<file path="src/rtl/hazard_pkg.sv">
// Shared definitions for the ID-stage hazard control unit and its helpers.
package hazard_pkg;

   typedef enum logic [1:0] {
      IDLE       = 2'd0,
      LOAD_STALL = 2'd1,
      EX_BUSY    = 2'd2
   } hz_state_e;

   localparam int unsigned ZERO_REG = 0;

   function automatic int unsigned max_u(input int unsigned a, input int unsigned b);
      return (a > b) ? a : b;
   endfunction

endpackage

</file>
<file path="src/rtl/hazard_control_unit_match.sv">
// Combinational load-use compare of the EX destination against the ID sources.
module hazard_match
   import hazard_pkg::*;
#(
   parameter int REG_AW           = 5,
   parameter int ZERO_REG_EXCLUDE = 1
) (
   input  logic [REG_AW-1:0] ex_rd,
   input  logic              ex_mem_read,
   input  logic [REG_AW-1:0] id_rs1,
   input  logic [REG_AW-1:0] id_rs2,
   input  logic              id_rs1_used,
   input  logic              id_rs2_used,
   output logic              hz
);

   logic rd_ok;
   logic src_match;

   // x0 always reads as zero, so a load targeting it can never create a hazard
   assign rd_ok     = (ZERO_REG_EXCLUDE == 0) || (ex_rd != REG_AW'(ZERO_REG));
   assign src_match = (id_rs1_used && (id_rs1 == ex_rd)) ||
                      (id_rs2_used && (id_rs2 == ex_rd));
   assign hz        = ex_mem_read && rd_ok && src_match;

endmodule

</file>
<file path="src/rtl/hazard_control_unit.sv">
// ID-stage hazard control: load-use stalls, multi-cycle EX holds, branch flushes,
// and a saturating stall-cycle counter.
module hazard_control_unit
   import hazard_pkg::*;
#(
   parameter int REG_AW           = 5,
   parameter int LOAD_LATENCY     = 1,
   parameter int MULDIV_CYCLES    = 4,
   parameter int ZERO_REG_EXCLUDE = 1,
   parameter int CNT_W            = 32
) (
   input  logic              clk,
   input  logic              reset,
   input  logic [REG_AW-1:0] ID_EX_RegisterRd,
   input  logic              ID_EX_MEMRead,
   input  logic              ID_EX_MultiCycle,
   input  logic [REG_AW-1:0] IF_ID_RegisterRs1,
   input  logic [REG_AW-1:0] IF_ID_RegisterRs2,
   input  logic              IF_ID_Rs1Used,
   input  logic              IF_ID_Rs2Used,
   input  logic              BranchTaken,
   output logic              PCWrite,
   output logic              IF_ID_Write,
   output logic              IF_ID_Flush,
   output logic              ID_EX_Write,
   output logic              ID_EX_MuxSelect,
   output logic              EX_MEM_MuxSelect,
   output logic [CNT_W-1:0]  StallCount
);

   localparam int unsigned CNT_MAX = max_u(LOAD_LATENCY - 1, MULDIV_CYCLES - 1);
   localparam int unsigned CW      = max_u(3, $clog2(CNT_MAX + 1));
   localparam int unsigned LL_LOAD = (LOAD_LATENCY > 1) ? LOAD_LATENCY - 2 : 0;
   localparam int unsigned MD_LOAD = MULDIV_CYCLES - 2;

   hz_state_e        state_q, state_d;
   logic [CW-1:0]    cnt_q, cnt_d;
   logic [CNT_W-1:0] stall_cnt_q, stall_cnt_d;
   logic             hz;
   logic             pc_w, ifid_w, ifid_flush, idex_w, idex_mux, exmem_mux;

   hazard_match #(
      .REG_AW           (REG_AW),
      .ZERO_REG_EXCLUDE (ZERO_REG_EXCLUDE)
   ) u_match (
      .ex_rd       (ID_EX_RegisterRd),
      .ex_mem_read (ID_EX_MEMRead),
      .id_rs1      (IF_ID_RegisterRs1),
      .id_rs2      (IF_ID_RegisterRs2),
      .id_rs1_used (IF_ID_Rs1Used),
      .id_rs2_used (IF_ID_Rs2Used),
      .hz          (hz)
   );

   always_comb begin
      state_d    = state_q;
      cnt_d      = cnt_q;
      pc_w       = 1'b1;
      ifid_w     = 1'b1;
      ifid_flush = 1'b0;
      idex_w     = 1'b1;
      idex_mux   = 1'b0;
      exmem_mux  = 1'b0;
      unique case (state_q)
         IDLE: begin
            if (BranchTaken) begin
               ifid_flush = 1'b1;
               idex_mux   = 1'b1;
            end else if (ID_EX_MultiCycle) begin
               pc_w      = 1'b0;
               ifid_w    = 1'b0;
               idex_w    = 1'b0;
               exmem_mux = 1'b1;
               cnt_d     = CW'(MD_LOAD);
               state_d   = EX_BUSY;
            end else if (hz) begin
               pc_w     = 1'b0;
               ifid_w   = 1'b0;
               idex_mux = 1'b1;
               if (LOAD_LATENCY > 1) begin
                  cnt_d   = CW'(LL_LOAD);
                  state_d = LOAD_STALL;
               end
            end
         end
         LOAD_STALL: begin
            if (BranchTaken) begin
               ifid_flush = 1'b1;
               idex_mux   = 1'b1;
               state_d    = IDLE;
            end else begin
               pc_w     = 1'b0;
               ifid_w   = 1'b0;
               idex_mux = 1'b1;
               if (cnt_q == '0) state_d = IDLE;
               else             cnt_d   = cnt_q - 1'b1;
            end
         end
         EX_BUSY: begin
            // branch resolution is frozen along with the op occupying EX
            pc_w      = 1'b0;
            ifid_w    = 1'b0;
            idex_w    = 1'b0;
            exmem_mux = 1'b1;
            if (cnt_q == '0) state_d = IDLE;
            else             cnt_d   = cnt_q - 1'b1;
         end
         default: state_d = IDLE;
      endcase
      if (reset) begin
         state_d    = IDLE;
         cnt_d      = '0;
         pc_w       = 1'b1;
         ifid_w     = 1'b1;
         ifid_flush = 1'b0;
         idex_w     = 1'b1;
         idex_mux   = 1'b0;
         exmem_mux  = 1'b0;
      end
   end

   always_comb begin
      stall_cnt_d = stall_cnt_q;
      if (reset)                                 stall_cnt_d = '0;
      else if (!pc_w && (stall_cnt_q != '1))     stall_cnt_d = stall_cnt_q + 1'b1;
   end

   always_ff @(posedge clk) begin
      if (reset) begin
         state_q     <= IDLE;
         cnt_q       <= '0;
         stall_cnt_q <= '0;
      end else begin
         state_q     <= state_d;
         cnt_q       <= cnt_d;
         stall_cnt_q <= stall_cnt_d;
      end
   end

   assign PCWrite          = pc_w;
   assign IF_ID_Write      = ifid_w;
   assign IF_ID_Flush      = ifid_flush;
   assign ID_EX_Write      = idex_w;
   assign ID_EX_MuxSelect  = idex_mux;
   assign EX_MEM_MuxSelect = exmem_mux;
   assign StallCount       = stall_cnt_q;

endmodule

</file>
<file path="config.mk">
export PLATFORM = asap7
export DESIGN_NAME = hazard_control_unit
export DESIGN_NICKNAME = d
export VERILOG_FILES = /design/src/rtl/hazard_pkg.sv /design/src/rtl/hazard_control_unit_match.sv /design/src/rtl/hazard_control_unit.sv
export SDC_FILE = /design/constraint.sdc
export NUM_CORES = 1
export LEC_CHECK = 0
export BUFFER_PORTS_ARGS = -buffer_cell BUFx2_ASAP7_75t_R
export CAP_MARGIN = 5
export CORE_MARGIN = 1.2
export CORE_UTILIZATION = 40
export CORNER = TC
export DETAILED_ROUTE_END_ITERATION = 12
export HOLD_SLACK_MARGIN = 5.0
export SLEW_MARGIN = 40
export SYNTH_ARGS = -nofsm -noshare
export SYNTH_HDL_FRONTEND = slang
export SYNTH_SLANG_ARGS = --single-unit
export TNS_END_PERCENT = 50
</file>
<file path="constraint.sdc">
# times in ps, capacitances in fF
create_clock -name clk -period 435 [get_ports clk]
set_input_delay 21.75 -clock clk [delete_from_list [all_inputs] [get_ports clk]]
set_output_delay 21.75 -clock clk [all_outputs]
set_load 2 [all_outputs]
</file>
Word level (Yosys, flattened, before mapping)
Cells that the tools add are included.

cells by class
  bitwise operators = 0
  magnitude comparators = 0
  $add $sub $neg = 2
  shift-type cells = 0
  equality and inequality tests = 8
  reduce and logical (&&, ||, !) cells = 14
  $mul = 0
  divide/modulo/power cells = 0
  multiplexer cells = 31

operator list
  cell                                                                 count
  32-bit by 1-bit adder with 32-bit output (second input constant)     1
  32-bit != test (second input constant)                               1
  1-bit two-way mux                                                    17
  3-bit two-way mux                                                    4
  5-bit == test                                                        2
  3-bit one-hot mux with 3 select lines                                1
  2-bit two-way mux                                                    4
  2-bit != test (second input constant)                                3
  1-bit one-hot mux with 2 select lines                                3
  2-bit one-hot mux with 3 select lines                                1
  1-bit logical AND                                                    5
  5-bit nonzero test                                                   1
  4-bit AND reduction                                                  1
  3-bit zero test                                                      1
  1-bit one-hot mux with 3 select lines                                1
  3-bit nonzero test                                                   1
  3-bit by 1-bit subtractor with 3-bit output (second input constant)  1
  2-bit by 1-bit == test with 1-bit output (second input constant)     1
  2-bit == test (second input constant)                                1
  2-bit zero test                                                      1
  2-bit AND reduction                                                  1
  2-bit OR reduction                                                   1
  1-bit zero test                                                      1
  1-bit logical OR                                                     1

word-level totals
  memory bits (read-only) = 0
  bits in writable memories = 0
  register bits = 37
  latch bits = 0
  memories = 0

Logic depth before layout (Yosys ltp)
Gate-level depths: netlist of the first run.

  depth in word-level cells = 11
  depth in mapped cells = 9
  gate-level depth less buffers = 7

By module
A second synthesis of the first run with hierarchy kept.

second synthesis, totals
  cell total of the unflattened synthesis = 310
  area total of the unflattened synthesis = 37.835 sq um

modules (own cells, without submodules)
  module               area an instance (sq um)  sequential area each (sq um)  times used  cells each
  hazard_control_unit  35.604                    10.789                        1           294
  hazard_match         2.231                     0.000                         1           16

Worst setup path after synthesis of the first run
Ideal clock, no wire load.

  path kind = register to register
  start point = register stall_cnt_q[9] (netlist: StallCount[9])
  end point = register stall_cnt_q[12] (netlist: StallCount[12])
  library setup time = 20.1 ps
  data arrival time = 335.0 ps
  slack = 79.9 ps
  data required time = 414.9 ps
  stages on the path, launching flop included = 8
  cells stage by stage = DFFHQNx1 OR4x1 OR5x1 OR3x2 OR3x2 BUFx6f NAND2x1 OA211x2

on the way
  word-level cells in the longest chain between the ends = 2
  elaborated cells on any way between the ends = 3
  those cells by class = 1 x add/sub; 1 x eq/ne; 1 x reduce/logical

ends and longest elaborated chain
  element                                                                           RTL line                    RTL
  start: declaration                                                                hazard_control_unit.sv:38   logic [CNT_W-1:0] stall_cnt_q, stall_cnt_d;
  start signal: assignment                                                          hazard_control_unit.sv:136  stall_cnt_q <= stall_cnt_d;
  branches (longest 2 deep; another with 32-bit by 1-bit adder with 32-bit output)  -

Parallel ways; which one is timed is not known.
A chain may end at the register's enable or synchronous reset.

Final worst setup path of the first run
  start point = register stall_cnt_q[9] (netlist: StallCount[9])
  end point = register stall_cnt_q[29] (netlist: StallCount[29])

Same word-level chain as after synthesis.

==> results.txt, run 1 <==
Status -> finished, final reports clean
Via/cell ratio -> 6.920
Share of post-route cells with drive strength above 1 -> 38.19%
Peak VDD IR -> 1.302 mV
Post-DP HPWL -> 588.9 um
Routed WL per cell -> 1.891 um
CTS Root Cell -> BUFx2
Leak -> 36.38 nW
DRT iter0 DRCs -> 46
Die ar. -> 140.7 um2
DRC -> 0
Antenna Cells -> 0
Max cap viols -> 0
Num ports -> 60
Synthesized Nets -> 307
Setup TNS -> 0 ps
Fillers -> 504
Hold Violations, Final -> 0
CP required -> 474 ps
Critical path's slowest cell -> DFFHQNx1
Max FO, Critical Path -> 15
Crit. End Element -> register
Core ar. -> 86.26 um2
WP data arrival -> 427 ps
CTS max path bufs -> 2
Final nets -> 364
Flops & latches, synth -> 37
Worst-Skew Late Latency -> 55 ps
Site Rows -> 34
Starting Density -> 41.51%
Crit Path Class -> register to register
GP Congestion -> 0.5289
Synth warn -> 1
Largest net degree at the start of global routing -> 25
Drt first pass iters -> 2
Mapped Area -> 35.81 um2
Seq/Total Area, Yosys -> 30.13%
Port bufs -> 59
Final period util -> 89.12%
Final Slew Violations -> 0
Post-CTS Setup Inserts -> 0
Crit-path cells -> OR4x1, OR5x1, OR3x2, OR3x2, AND2x2, AOI221x1
Clock-pin slew of the registers on the worst-case setup and hold paths -> 38 ps
Gr usage total -> 6.912%
Peak Freq -> 2.579 GHz
Inserted Clock Buffers -> 5
Syn Inst Count -> 285
Hold crit path type -> input port to register
Most used cell, CP -> OR3x2
P&R area growth vs syn -> 17.39%
Slew HR -> 66.46%
Final wirelength -> 777 um
Via count -> 2844
First-pass GRT wire length -> 1.263 mm
Post-synthesis cell type count -> 33
Finish-stage setup viols -> 0
Clk_skew -> 6.617 ps
Worst slew pin tran -> 107.3 ps
CTS tree -> built
RSZ-0062 raised after global routing -> false
Worst Hold Margin -> 8.880 ps
DRT antenna net count -> 0
Startpoint Class -> register
Hold-fix buffers, CTS -> 1
Total clock sinks -> 37
Final min period -> 387.7 ps
Die Y -> 11.86 um
Pwr per Cell Area -> 4417 nW/um2
Post-CTS Resized -> 0
Vias in the first global route -> 2722
Gr ovfl total -> 0
Post-synthesis area per instance -> 0.1256 um2
Die width -> 11.86 um
CP max stage delay -> 76 ps
H-tree depth -> 2
-- state kept, by name, indices dropped and copies added, names as in the netlist --
signal and flops:
cnt_q 3, state_q 2, StallCount 32
-- report_power, final --
part	switching, mW	total (mW)	internal (mW)
clock	0.0355	0.0546	0.0191
sequential	0.00158	0.102	0.101
combinational	0.0151	0.0286	0.0135
total	0.0521	0.186	0.133
-- cell usage in the layout, fill, tap and decap left out, drive strengths merged --
cell,instances
AO22,1
AO31,8
OA211,7
AO221,1
AND2,7
OA21,8
AND4,5
NAND2,3
OR5,4
AO21,13
AOI211,4
INV,48
AND3,20
OR3,22
NOR2,12
AOI221,3
NAND3,1
AND5,2
AOI21,9
OA31,6
AOI22,1
OAI21,5
XNOR2,11
OR4,23
BUF,71
DFFHQN,37
NOR3,3
OR2,8
-- cells by family (layout without fill, tap and decap cells) --
logic type	count (synthesis)	after routing	synth area share [%]
and+or+nand+nor	110	110	30.09
AOI/OAI and AO/OA	66	66	26.02
buffers and inverters	61	119	8.836
DFF	37	37	30.13
xor gates and xnor gates	11	11	4.927
-- per-stage QoR --
stage / setup slack (ps) / instances / utilization [%] / power, mW / area (um2)
2_1_floorplan: 79.92 / 285 / - / 0.1280 / 35.81
3_3_place_gp: 62.97 / 402 / 47.92 / 0.1357 / 41.33
3_5_place_dp: 60.58 / 402 / 47.92 / 0.1358 / 41.33
4_1_cts: 49.67 / 411 / 48.73 / 0.1863 / 42.03
5_1_grt: 35.17 / 411 / 48.73 / 0.1908 / 42.03
6_report: 47.31 / 411 / 48.73 / 0.1857 / 42.03
-- worst max-delay path, delay by kind of cell, from the launching register on --
kind | cells | cell delay, ps
compound gates | 1 | 19
flops | 1 | 76
simple gates | 5 | 276
-- per-layer routing --
metal,vias to the layer above,track usage [%],wire length (um)
M1,1127,-,-
M2,1501,16.43,327
M3,179,12.38,330
M4,37,2.894,80
M5,0,2.241,38
M6,0,0,0
M7,-,0,0
-- path summary, 6_finish.rpt --
check | start | end | slack [ps] | depth (start not counted)
hold / removal | reset | StallCount[25]$_SDFFE_PP0P_ | 9 | 2
setup reg to reg | StallCount[9]$_SDFFE_PP0P_ | StallCount[29]$_SDFFE_PP0P_ | 47 | 6
hold reg to reg | StallCount[31]$_SDFFE_PP0P_ | StallCount[31]$_SDFFE_PP0P_ | 56 | 1
setup / recovery | StallCount[9]$_SDFFE_PP0P_ | StallCount[29]$_SDFFE_PP0P_ | 47 | 6
-- synthesized netlist by cell type --
| master | count | share of area (%) |
|---|---|---|
| AOI21x1 | 9 | 2.9 |
| BUFx2 | 12 | 2.4 |
| NOR3x2 | 1 | 0.81 |
| NAND2x1 | 3 | 0.73 |
| AOI211x1 | 4 | 2.0 |
| OR5x1 | 4 | 1.3 |
| OR3x2 | 2 | 0.57 |
| NOR2x1 | 12 | 2.9 |
| AND3x4 | 1 | 0.57 |
| OA211x2 | 7 | 2.3 |
| AO31x2 | 8 | 5.2 |
| AOI221x1 | 3 | 1.7 |
| OAI21x1 | 5 | 1.6 |
| BUFx3 | 1 | 0.24 |
| AO221x1 | 1 | 0.41 |
| BUFx6f | 1 | 0.41 |
| OR3x1 | 20 | 4.9 |
| AO21x1 | 13 | 3.2 |
| AND2x2 | 7 | 1.7 |
| NAND3x1 | 1 | 0.45 |
| OA31x2 | 6 | 3.7 |
| NOR3x1 | 2 | 0.90 |
| OR2x2 | 8 | 2.0 |
| OA21x2 | 8 | 2.3 |
| AOI22x1 | 1 | 0.41 |
| AND3x1 | 19 | 4.6 |
| XNOR2x2 | 11 | 4.9 |
| OR4x1 | 23 | 6.6 |
| AND4x1 | 5 | 1.4 |
| AO22x1 | 1 | 0.37 |
| AND5x1 | 2 | 0.65 |
| INVx1 | 47 | 5.7 |
| DFFHQNx1 | 37 | 30 |
-- cell type report --
| cell class | count | area, um2 | area share (%) |
|---|---|---|---|
| clock buffer | 7 | 0.5540 | 1.318 |
| inverter | 47 | 2.056 | 4.891 |
| timing repair buffer | 64 | 4.724 | 11.24 |
| clock inverter | 1 | 0.07290 | 0.1734 |
| tap | 68 | 1.983 | 4.717 |
| multi-input combinational | 187 | 21.86 | 51.99 |
| sequential | 37 | 10.79 | 25.67 |
Power figures use the tool's default switching activity.
==> run 2: changes to the inputs <==
- ABC_AREA: unset -> 1
- CORE_UTILIZATION: 40 -> 30
- MAX_ROUTING_LAYER: unset -> M5
==> run 2 against run 1 <==
Against the previous run: setup slack better by 17 ps; sequential power is essentially flat; critical path type unchanged; non-clock buffer count increased by 2; register-to-register slack improved by 17 ps; first-iteration DRC count increased by 2.2%; combinational power rose by 29%; sequential share of layout area shrank 5.0 points; largest cell class unchanged; worst hold slack better by 8.0 ps.
==> results.txt, run 2 <==
Critical path's slowest cell -> DFFHQNx1 (unchanged)
Finish-stage setup viols -> 0 (unchanged)
WP data arrival -> 422 ps (was 427 ps)
Post-CTS Setup Inserts -> 0 (unchanged)
Worst-Skew Late Latency -> 57 ps (was 55 ps)
Final nets -> 447 (was 364)
Most common cell in the netlist -> INVx1 (unchanged)
Predominant post-synthesis flop cell -> DFFHQNx1 (unchanged)
Max cap viols -> 0 (unchanged)
DRT antenna net count -> 0 (unchanged)
Placed Cells -> 503 (was 402)
Post-CTS Resized -> 0 (unchanged)
P&R area growth vs syn -> 16.61% (was 17.39%)
Port bufs -> 59 (unchanged)
Antenna Cells -> 0 (unchanged)
Crit Path Class -> register to register (unchanged)
Pwr per Cell Area -> 4608 nW/um2 (was 4417 nW/um2)
M4 usage -> 2.067% (was 2.894%)
Hold depth -> 3 (was 2)
Gr ovfl total -> 0 (unchanged)
Site Rows -> 44 (was 34)
Hold-fix buffers, CTS -> 3 (was 1)
Fillers -> 693 (was 504)
Inserted Clock Buffers -> 5 (unchanged)
Synth warn -> 1 (unchanged)
CP required -> 486 ps (was 474 ps)
GR Util M2 -> 11.51% (was 16.43%)
Non-Filler Instances -> 514 (was 411)
Vias in the first global route -> 3092 (was 2722)
CTS Root Cell -> BUFx4 (was BUFx2)
CP max stage delay -> 74 ps (was 76 ps)
Share of post-route cells with drive strength above 1 -> 29.34% (was 38.19%)
Footprint of the multi-input gates -> 29.67 um2 (was 21.86 um2)
Worst slew pin tran -> 182.6 ps (was 107.3 ps)
Die ar. -> 213.3 um2 (was 140.7 um2)
Die Y -> 14.60 um (was 11.86 um)
Hold crit path type -> input port to register (unchanged)
CTS max path bufs -> 2 (unchanged)
Hold Violations, Final -> 0 (unchanged)
Core ar. -> 144.3 um2 (was 86.26 um2)
Num ports -> 60 (unchanged)
Max reg flops -> 32 (unchanged)
DP Area -> 50.53 um2 (was 41.33 um2)
Most used cell, CP -> NAND2x2 (was OR3x2)
Crit. End Element -> register (unchanged)
Reg-to-reg critical path startpoint -> StallCount[0]$_SDFFE_PP0P_ (was StallCount[9]$_SDFFE_PP0P_)
Largest cells by area after synthesis -> DFFHQNx1 24%, AOI21x1 11%, NAND3x1 11% (was DFFHQNx1 30%, OR4x1 6.6%, INVx1 5.7%)
Asr flop ratio synth -> 0% (unchanged)
GRT Max-Usage Layer -> M2 (unchanged)
Final instance area -> 52.11 um2 (was 42.03 um2)
Clk_skew -> 3.539 ps (was 6.617 ps)
Via/cell ratio -> 5.988 (was 6.920)
Die width -> 14.60 um (was 11.86 um)
Total Power -> 0.2401 mW (was 0.1857 mW)
Flops & latches, synth -> 37 (unchanged)
Commonest non-fill, non-tap cell in the layout -> BUFx2 (unchanged)
Peak VDD IR -> 1.679 mV (was 1.302 mV)
DRT iter0 DRCs -> 47 (was 46)
Final Slew Violations -> 0 (unchanged)
Via count -> 3078 (was 2844)
Post-synthesis area per instance -> 0.1208 um2 (was 0.1256 um2)
Crit-path cells -> NOR2x2, NAND2x2, NOR2x1, NAND2x2, NOR3x2, NAND3x2, INVx2, OAI21x1, AOI21x1 (was OR4x1, OR5x1, OR3x2, OR3x2, AND2x2, AOI221x1)
FF+latch area -> 10.79 um2 (unchanged)
Most frequent cells in the layout -> 62 x BUFx2, 60 x INVx1, 46 x NOR2x1 (was 66 x BUFx2, 47 x INVx1, 37 x DFFHQNx1)
Routed WL per cell -> 1.695 um (was 1.891 um)
Leak -> 44.61 nW (was 36.38 nW)
RSZ-0062 raised after global routing -> false (unchanged)
Synth top area share -> 24.14% (was 30.13%)
Slew HR -> 42.95% (was 66.46%)
Total clock sinks -> 37 (unchanged)
Post-synthesis cell type count -> 26 (was 33)
Gr usage total -> 6.766% (was 6.912%)
R2R Setup Slk -> 64 ps (was 47 ps)
Peak Freq -> 2.695 GHz (was 2.579 GHz)
GP Congestion -> 0.5680 (was 0.5289)
GRT M3 Usage -> 10.53% (was 12.38%)
Post-DP HPWL -> 671.5 um (was 588.9 um)
Syn Inst Count -> 370 (was 285)
WHS Endpoint -> cnt_q[0]$_SDFFE_PP0P_ (was StallCount[25]$_SDFFE_PP0P_)
Clock-pin slew of the registers on the worst-case setup and hold paths -> 23 ps (was 38 ps)
Post-synth top cells -> 60 x INVx1, 46 x NOR2x1, 43 x AOI21x1, 37 x DFFHQNx1, 33 x OAI21x1 (was 47 x INVx1, 37 x DFFHQNx1, 23 x OR4x1, 20 x OR3x1, 19 x AND3x1)
H-tree depth -> 2 (unchanged)
First-pass GRT wire length -> 1.433 mm (was 1.263 mm)
Post-layout util -> 36.10% (was 48.73%)
Status -> finished, final reports clean (unchanged)
Worst Min Path Start -> reset (unchanged)
Max FO, Critical Path -> 29 (was 15)
Setup TNS -> 0 ps (unchanged)
DRC -> 0 (unchanged)
Final min period -> 371.1 ps (was 387.7 ps)
Starting Density -> 30.96% (was 41.51%)
Largest net degree at the start of global routing -> 33 (was 25)
Synthesized Nets -> 392 (was 307)
CTS tree -> built (unchanged)
Post-synth top area cell -> DFFHQNx1 (unchanged)
Startpoint Class -> register (unchanged)
Final wirelength -> 871 um (was 777 um)
R2R depth -> 9 (was 6)
Seq/Total Area, Yosys -> 24.14% (was 30.13%)
Drt first pass iters -> 3 (was 2)
Mapped Area -> 44.69 um2 (was 35.81 um2)
Final period util -> 85.32% (was 89.12%)
Reg-to-Reg End -> StallCount[8]$_SDFFE_PP0P_ (was StallCount[29]$_SDFFE_PP0P_)
## run 2: stage by stage
stage / hold slack [ps] / worst slack, ps
finish: 16.85 / 63.88
floorplan: 31.70 / 115.2
global route: 17.73 / 47.02
global placement: 51.59 / 77.23
detailed placement: 51.02 / 70.62
CTS: 17.08 / 66.44
## run 2: final cells by class
cell class	instances	area share [%]
multi-input combinational	253	56.94
inverter	62	5.260
clock buffer	8	2.602
sequential	37	20.71
timing repair buffer	66	9.569
tap	88	4.924
## run 2: cells by family after synthesis
logic type	Yosys count	synth area share, %
AND/OR/NAND/NOR	134	33.28
flip-flops	37	24.14
buffers and inverters	80	9.462
AO/OA/AOI/OAI	92	23.43
XOR/XNOR	27	9.690
## run 2: layer usage
layer	share of wire (%)	wire length [um]	vias to the layer above
M7	0	0	-
M3	49	426	125
M2	42	364	1639
M4	7.1	62	29
M6	0	0	0
M5	2.1	18	0
M1	-	-	1285
## run 2: worst max-delay path by stage
stage	start	end	slack (ps)	depth (start not counted)
2_1_floorplan	StallCount[0]$_SDFFE_PP0P_	StallCount[30]$_SDFFE_PP0P_	115	9
3_3_place_gp	StallCount[0]$_SDFFE_PP0P_	StallCount[29]$_SDFFE_PP0P_	77	9
3_5_place_dp	StallCount[0]$_SDFFE_PP0P_	StallCount[8]$_SDFFE_PP0P_	71	9
4_1_cts	StallCount[0]$_SDFFE_PP0P_	StallCount[8]$_SDFFE_PP0P_	66	9
5_1_grt	StallCount[0]$_SDFFE_PP0P_	StallCount[14]$_SDFFE_PP0P_	47	9
6_report	StallCount[0]$_SDFFE_PP0P_	StallCount[8]$_SDFFE_PP0P_	64	9
## run 2: report_power, final
group,switching [mW],internal [mW],total [mW]
sequential,0.00159,0.102,0.104
clock,0.0369,0.0628,0.0996
combinational,0.0222,0.0146,0.0368
## run 2: worst max-delay path: cells and delay by family, from the launching register on
kind	cells	cell delay [ps]
AND/OR/NAND/NOR	6	158
flip-flops	1	74
buffers and inverters	1	69
AO/OA/AOI/OAI	2	54
==> run 3: changes to the inputs <==
- CORE_UTILIZATION: 30 -> 42
==> run 3 against run 2 <==
Against the previous run: clock-buffer cell count unchanged; sequential share of layout area up 0.39 points; global-route usage up 1.9 points.
==> results.txt, run 3 (synthesis gave the netlist of run 2 again) <==
Final Slew Violations -> 0 (unchanged)
Die ar. -> 161.7 um2 (was 213.3 um2)
Worst Min Path Start -> BranchTaken (was reset)
Peak VDD IR -> 1.421 mV (was 1.679 mV)
Peak Freq -> 2.675 GHz (was 2.695 GHz)
Post-DP HPWL -> 660.1 um (was 671.5 um)
Reg-to-reg critical path startpoint -> StallCount[0]$_SDFFE_PP0P_ (unchanged)
Most frequent cells in the layout -> 67 x BUFx2, 60 x INVx1, 46 x NOR2x1 (was 62 x BUFx2, 60 x INVx1, 46 x NOR2x1)
Hold Violations, Final -> 0 (unchanged)
Finish-stage setup viols -> 0 (unchanged)
Final wirelength -> 863 um (was 871 um)
Commonest non-fill, non-tap cell in the layout -> BUFx2 (unchanged)
Hold crit path type -> input port to register (unchanged)
Worst Hold Margin -> 17.77 ps (was 16.85 ps)
Final min period -> 373.9 ps (was 371.1 ps)
FF+latch area -> 10.79 um2 (unchanged)
Vias in the first global route -> 3120 (was 3092)
Clk_skew -> 5.363 ps (was 3.539 ps)
Site Rows -> 37 (was 44)
Inserted Clock Buffers -> 5 (unchanged)
Port bufs -> 59 (unchanged)
Worst slew pin tran -> 184.6 ps (was 182.6 ps)
Status -> finished, final reports clean (unchanged)
Startpoint Class -> register (unchanged)
Share of post-route cells with drive strength above 1 -> 29.34% (unchanged)
CTS tree -> built (unchanged)
Fillers -> 572 (was 693)
Post-CTS Resized -> 0 (unchanged)
Total clock sinks -> 37 (unchanged)
Die width -> 12.72 um (was 14.60 um)
R2R Setup Slk -> 61 ps (was 64 ps)
RSZ-0062 raised after global routing -> false (unchanged)
Num ports -> 60 (unchanged)
Clock-pin slew of the registers on the worst-case setup and hold paths -> 37 ps (was 23 ps)
GP Congestion -> 0.5811 (was 0.5680)
Largest net degree at the start of global routing -> 33 (unchanged)
Crit. End Element -> register (unchanged)
Max reg flops -> 32 (unchanged)
DRC -> 0 (unchanged)
First-pass GRT wire length -> 1.438 mm (was 1.433 mm)
Final nets -> 447 (unchanged)
Pwr per Cell Area -> 4014 nW/um2 (was 4608 nW/um2)
Starting Density -> 43.60% (was 30.96%)
Via count -> 3108 (was 3078)
Max cap viols -> 0 (unchanged)
Core ar. -> 102.5 um2 (was 144.3 um2)
Die Y -> 12.72 um (was 14.60 um)
Setup TNS -> 0 ps (unchanged)
Leak -> 43.60 nW (was 44.61 nW)
Gr ovfl total -> 0 (unchanged)
Hold depth -> 5 (was 3)
M3 wire len -> 407 um (was 426 um)
Slew HR -> 42.32% (was 42.95%)
WP data arrival -> 424 ps (was 422 ps)
DRT antenna net count -> 0 (unchanged)
M4 routed WL -> 57 um (was 62 um)
CTS max path bufs -> 2 (unchanged)
CP required -> 485 ps (was 486 ps)
Gr usage total -> 8.712% (was 6.766%)
Crit Path Class -> register to register (unchanged)
CTS Root Cell -> BUFx2 (was BUFx4)
P&R area growth vs syn -> 14.45% (was 16.61%)
Max FO, Critical Path -> 29 (unchanged)
Final period util -> 85.95% (was 85.32%)
Wl on M2 -> 374 um (was 364 um)
Antenna Cells -> 0 (unchanged)
WHS Endpoint -> state_q[0]$_SDFFE_PP0P_ (was cnt_q[0]$_SDFFE_PP0P_)
Drt first pass iters -> 2 (was 3)
Via/cell ratio -> 6.216 (was 5.988)
Routed WL per cell -> 1.726 um (was 1.695 um)
R2R depth -> 9 (unchanged)
H-tree depth -> 2 (unchanged)
Reg-to-Reg End -> StallCount[13]$_SDFFE_PP0P_ (was StallCount[8]$_SDFFE_PP0P_)
Worst-Skew Late Latency -> 54 ps (was 57 ps)
DRT iter0 DRCs -> 16 (was 47)
Top layer in use -> M5 (unchanged)
Footprint of the multi-input gates -> 29.67 um2 (unchanged)
-- run 3: repair_timing --
| item | CTS | global route |
|---|---|---|
| hold endpoints to repair | 8 | 0 |
| hold buffers | 3 | 0 |
| setup buffers | 0 | 0 |
-- run 3: how the worst max path moves through the flow --
stage,start,endpoint,slack [ps],depth (start not counted)
4_1_cts,StallCount[0]$_SDFFE_PP0P_,StallCount[17]$_SDFFE_PP0P_,63,9
2_1_floorplan,StallCount[0]$_SDFFE_PP0P_,StallCount[30]$_SDFFE_PP0P_,115,9
6_report,StallCount[0]$_SDFFE_PP0P_,StallCount[13]$_SDFFE_PP0P_,61,9
3_3_place_gp,StallCount[0]$_SDFFE_PP0P_,StallCount[29]$_SDFFE_PP0P_,77,9
3_5_place_dp,StallCount[0]$_SDFFE_PP0P_,StallCount[17]$_SDFFE_PP0P_,71,9
5_1_grt,StallCount[0]$_SDFFE_PP0P_,StallCount[6]$_SDFFE_PP0P_,46,9
-- run 3: critical path, cell delays in order (launching register included) --
cell,delay (ps)
DFFHQNx1,79
NOR2x2,29
NAND2x2,23
NOR2x1,24
NAND2x2,27
NOR3x2,31
NAND3x2,24
INVx2,67
OAI21x1,36
AOI21x1,16
-- run 3: power by group --
part / total [mW] / internal [mW] / switching [mW]
Sequential: 0.103 / 0.102 / 0.00164
Clock: 0.0651 / 0.0296 / 0.0355
Combinational: 0.0368 / 0.0146 / 0.0221
Total: 0.205 / 0.146 / 0.0592
-- run 3: stage by stage --
stage               area [um2]  setup WS [ps]  power [mW]  std cells  utilization [%]
global placement         50.13          77.46      0.1446        489            48.90
floorplan                44.69          115.2      0.1363        370                -
global route             51.15          46.44      0.2122        500            49.90
detailed placement       50.13          71.23      0.1447        489            48.90
finish                   51.15          61.11      0.2053        500            49.90
CTS                      51.15          62.76      0.2072        500            49.90
-- run 3: layer usage --
layer  GRT usage, %  vias up
M1                -     1285
M2            15.58     1667
M3            13.29      127
M4            1.872       29
M5            1.777        0
M6                -        0
M7                -        -
-- run 3: final cells by class --
cell class	count	share of cell area, %
Tap cell	74	4.219
Timing Repair Buffer	66	9.749
Sequential cell	37	21.09
Clock buffer	8	1.568
Multi-Input combinational cell	253	58.01
Inverter	62	5.359
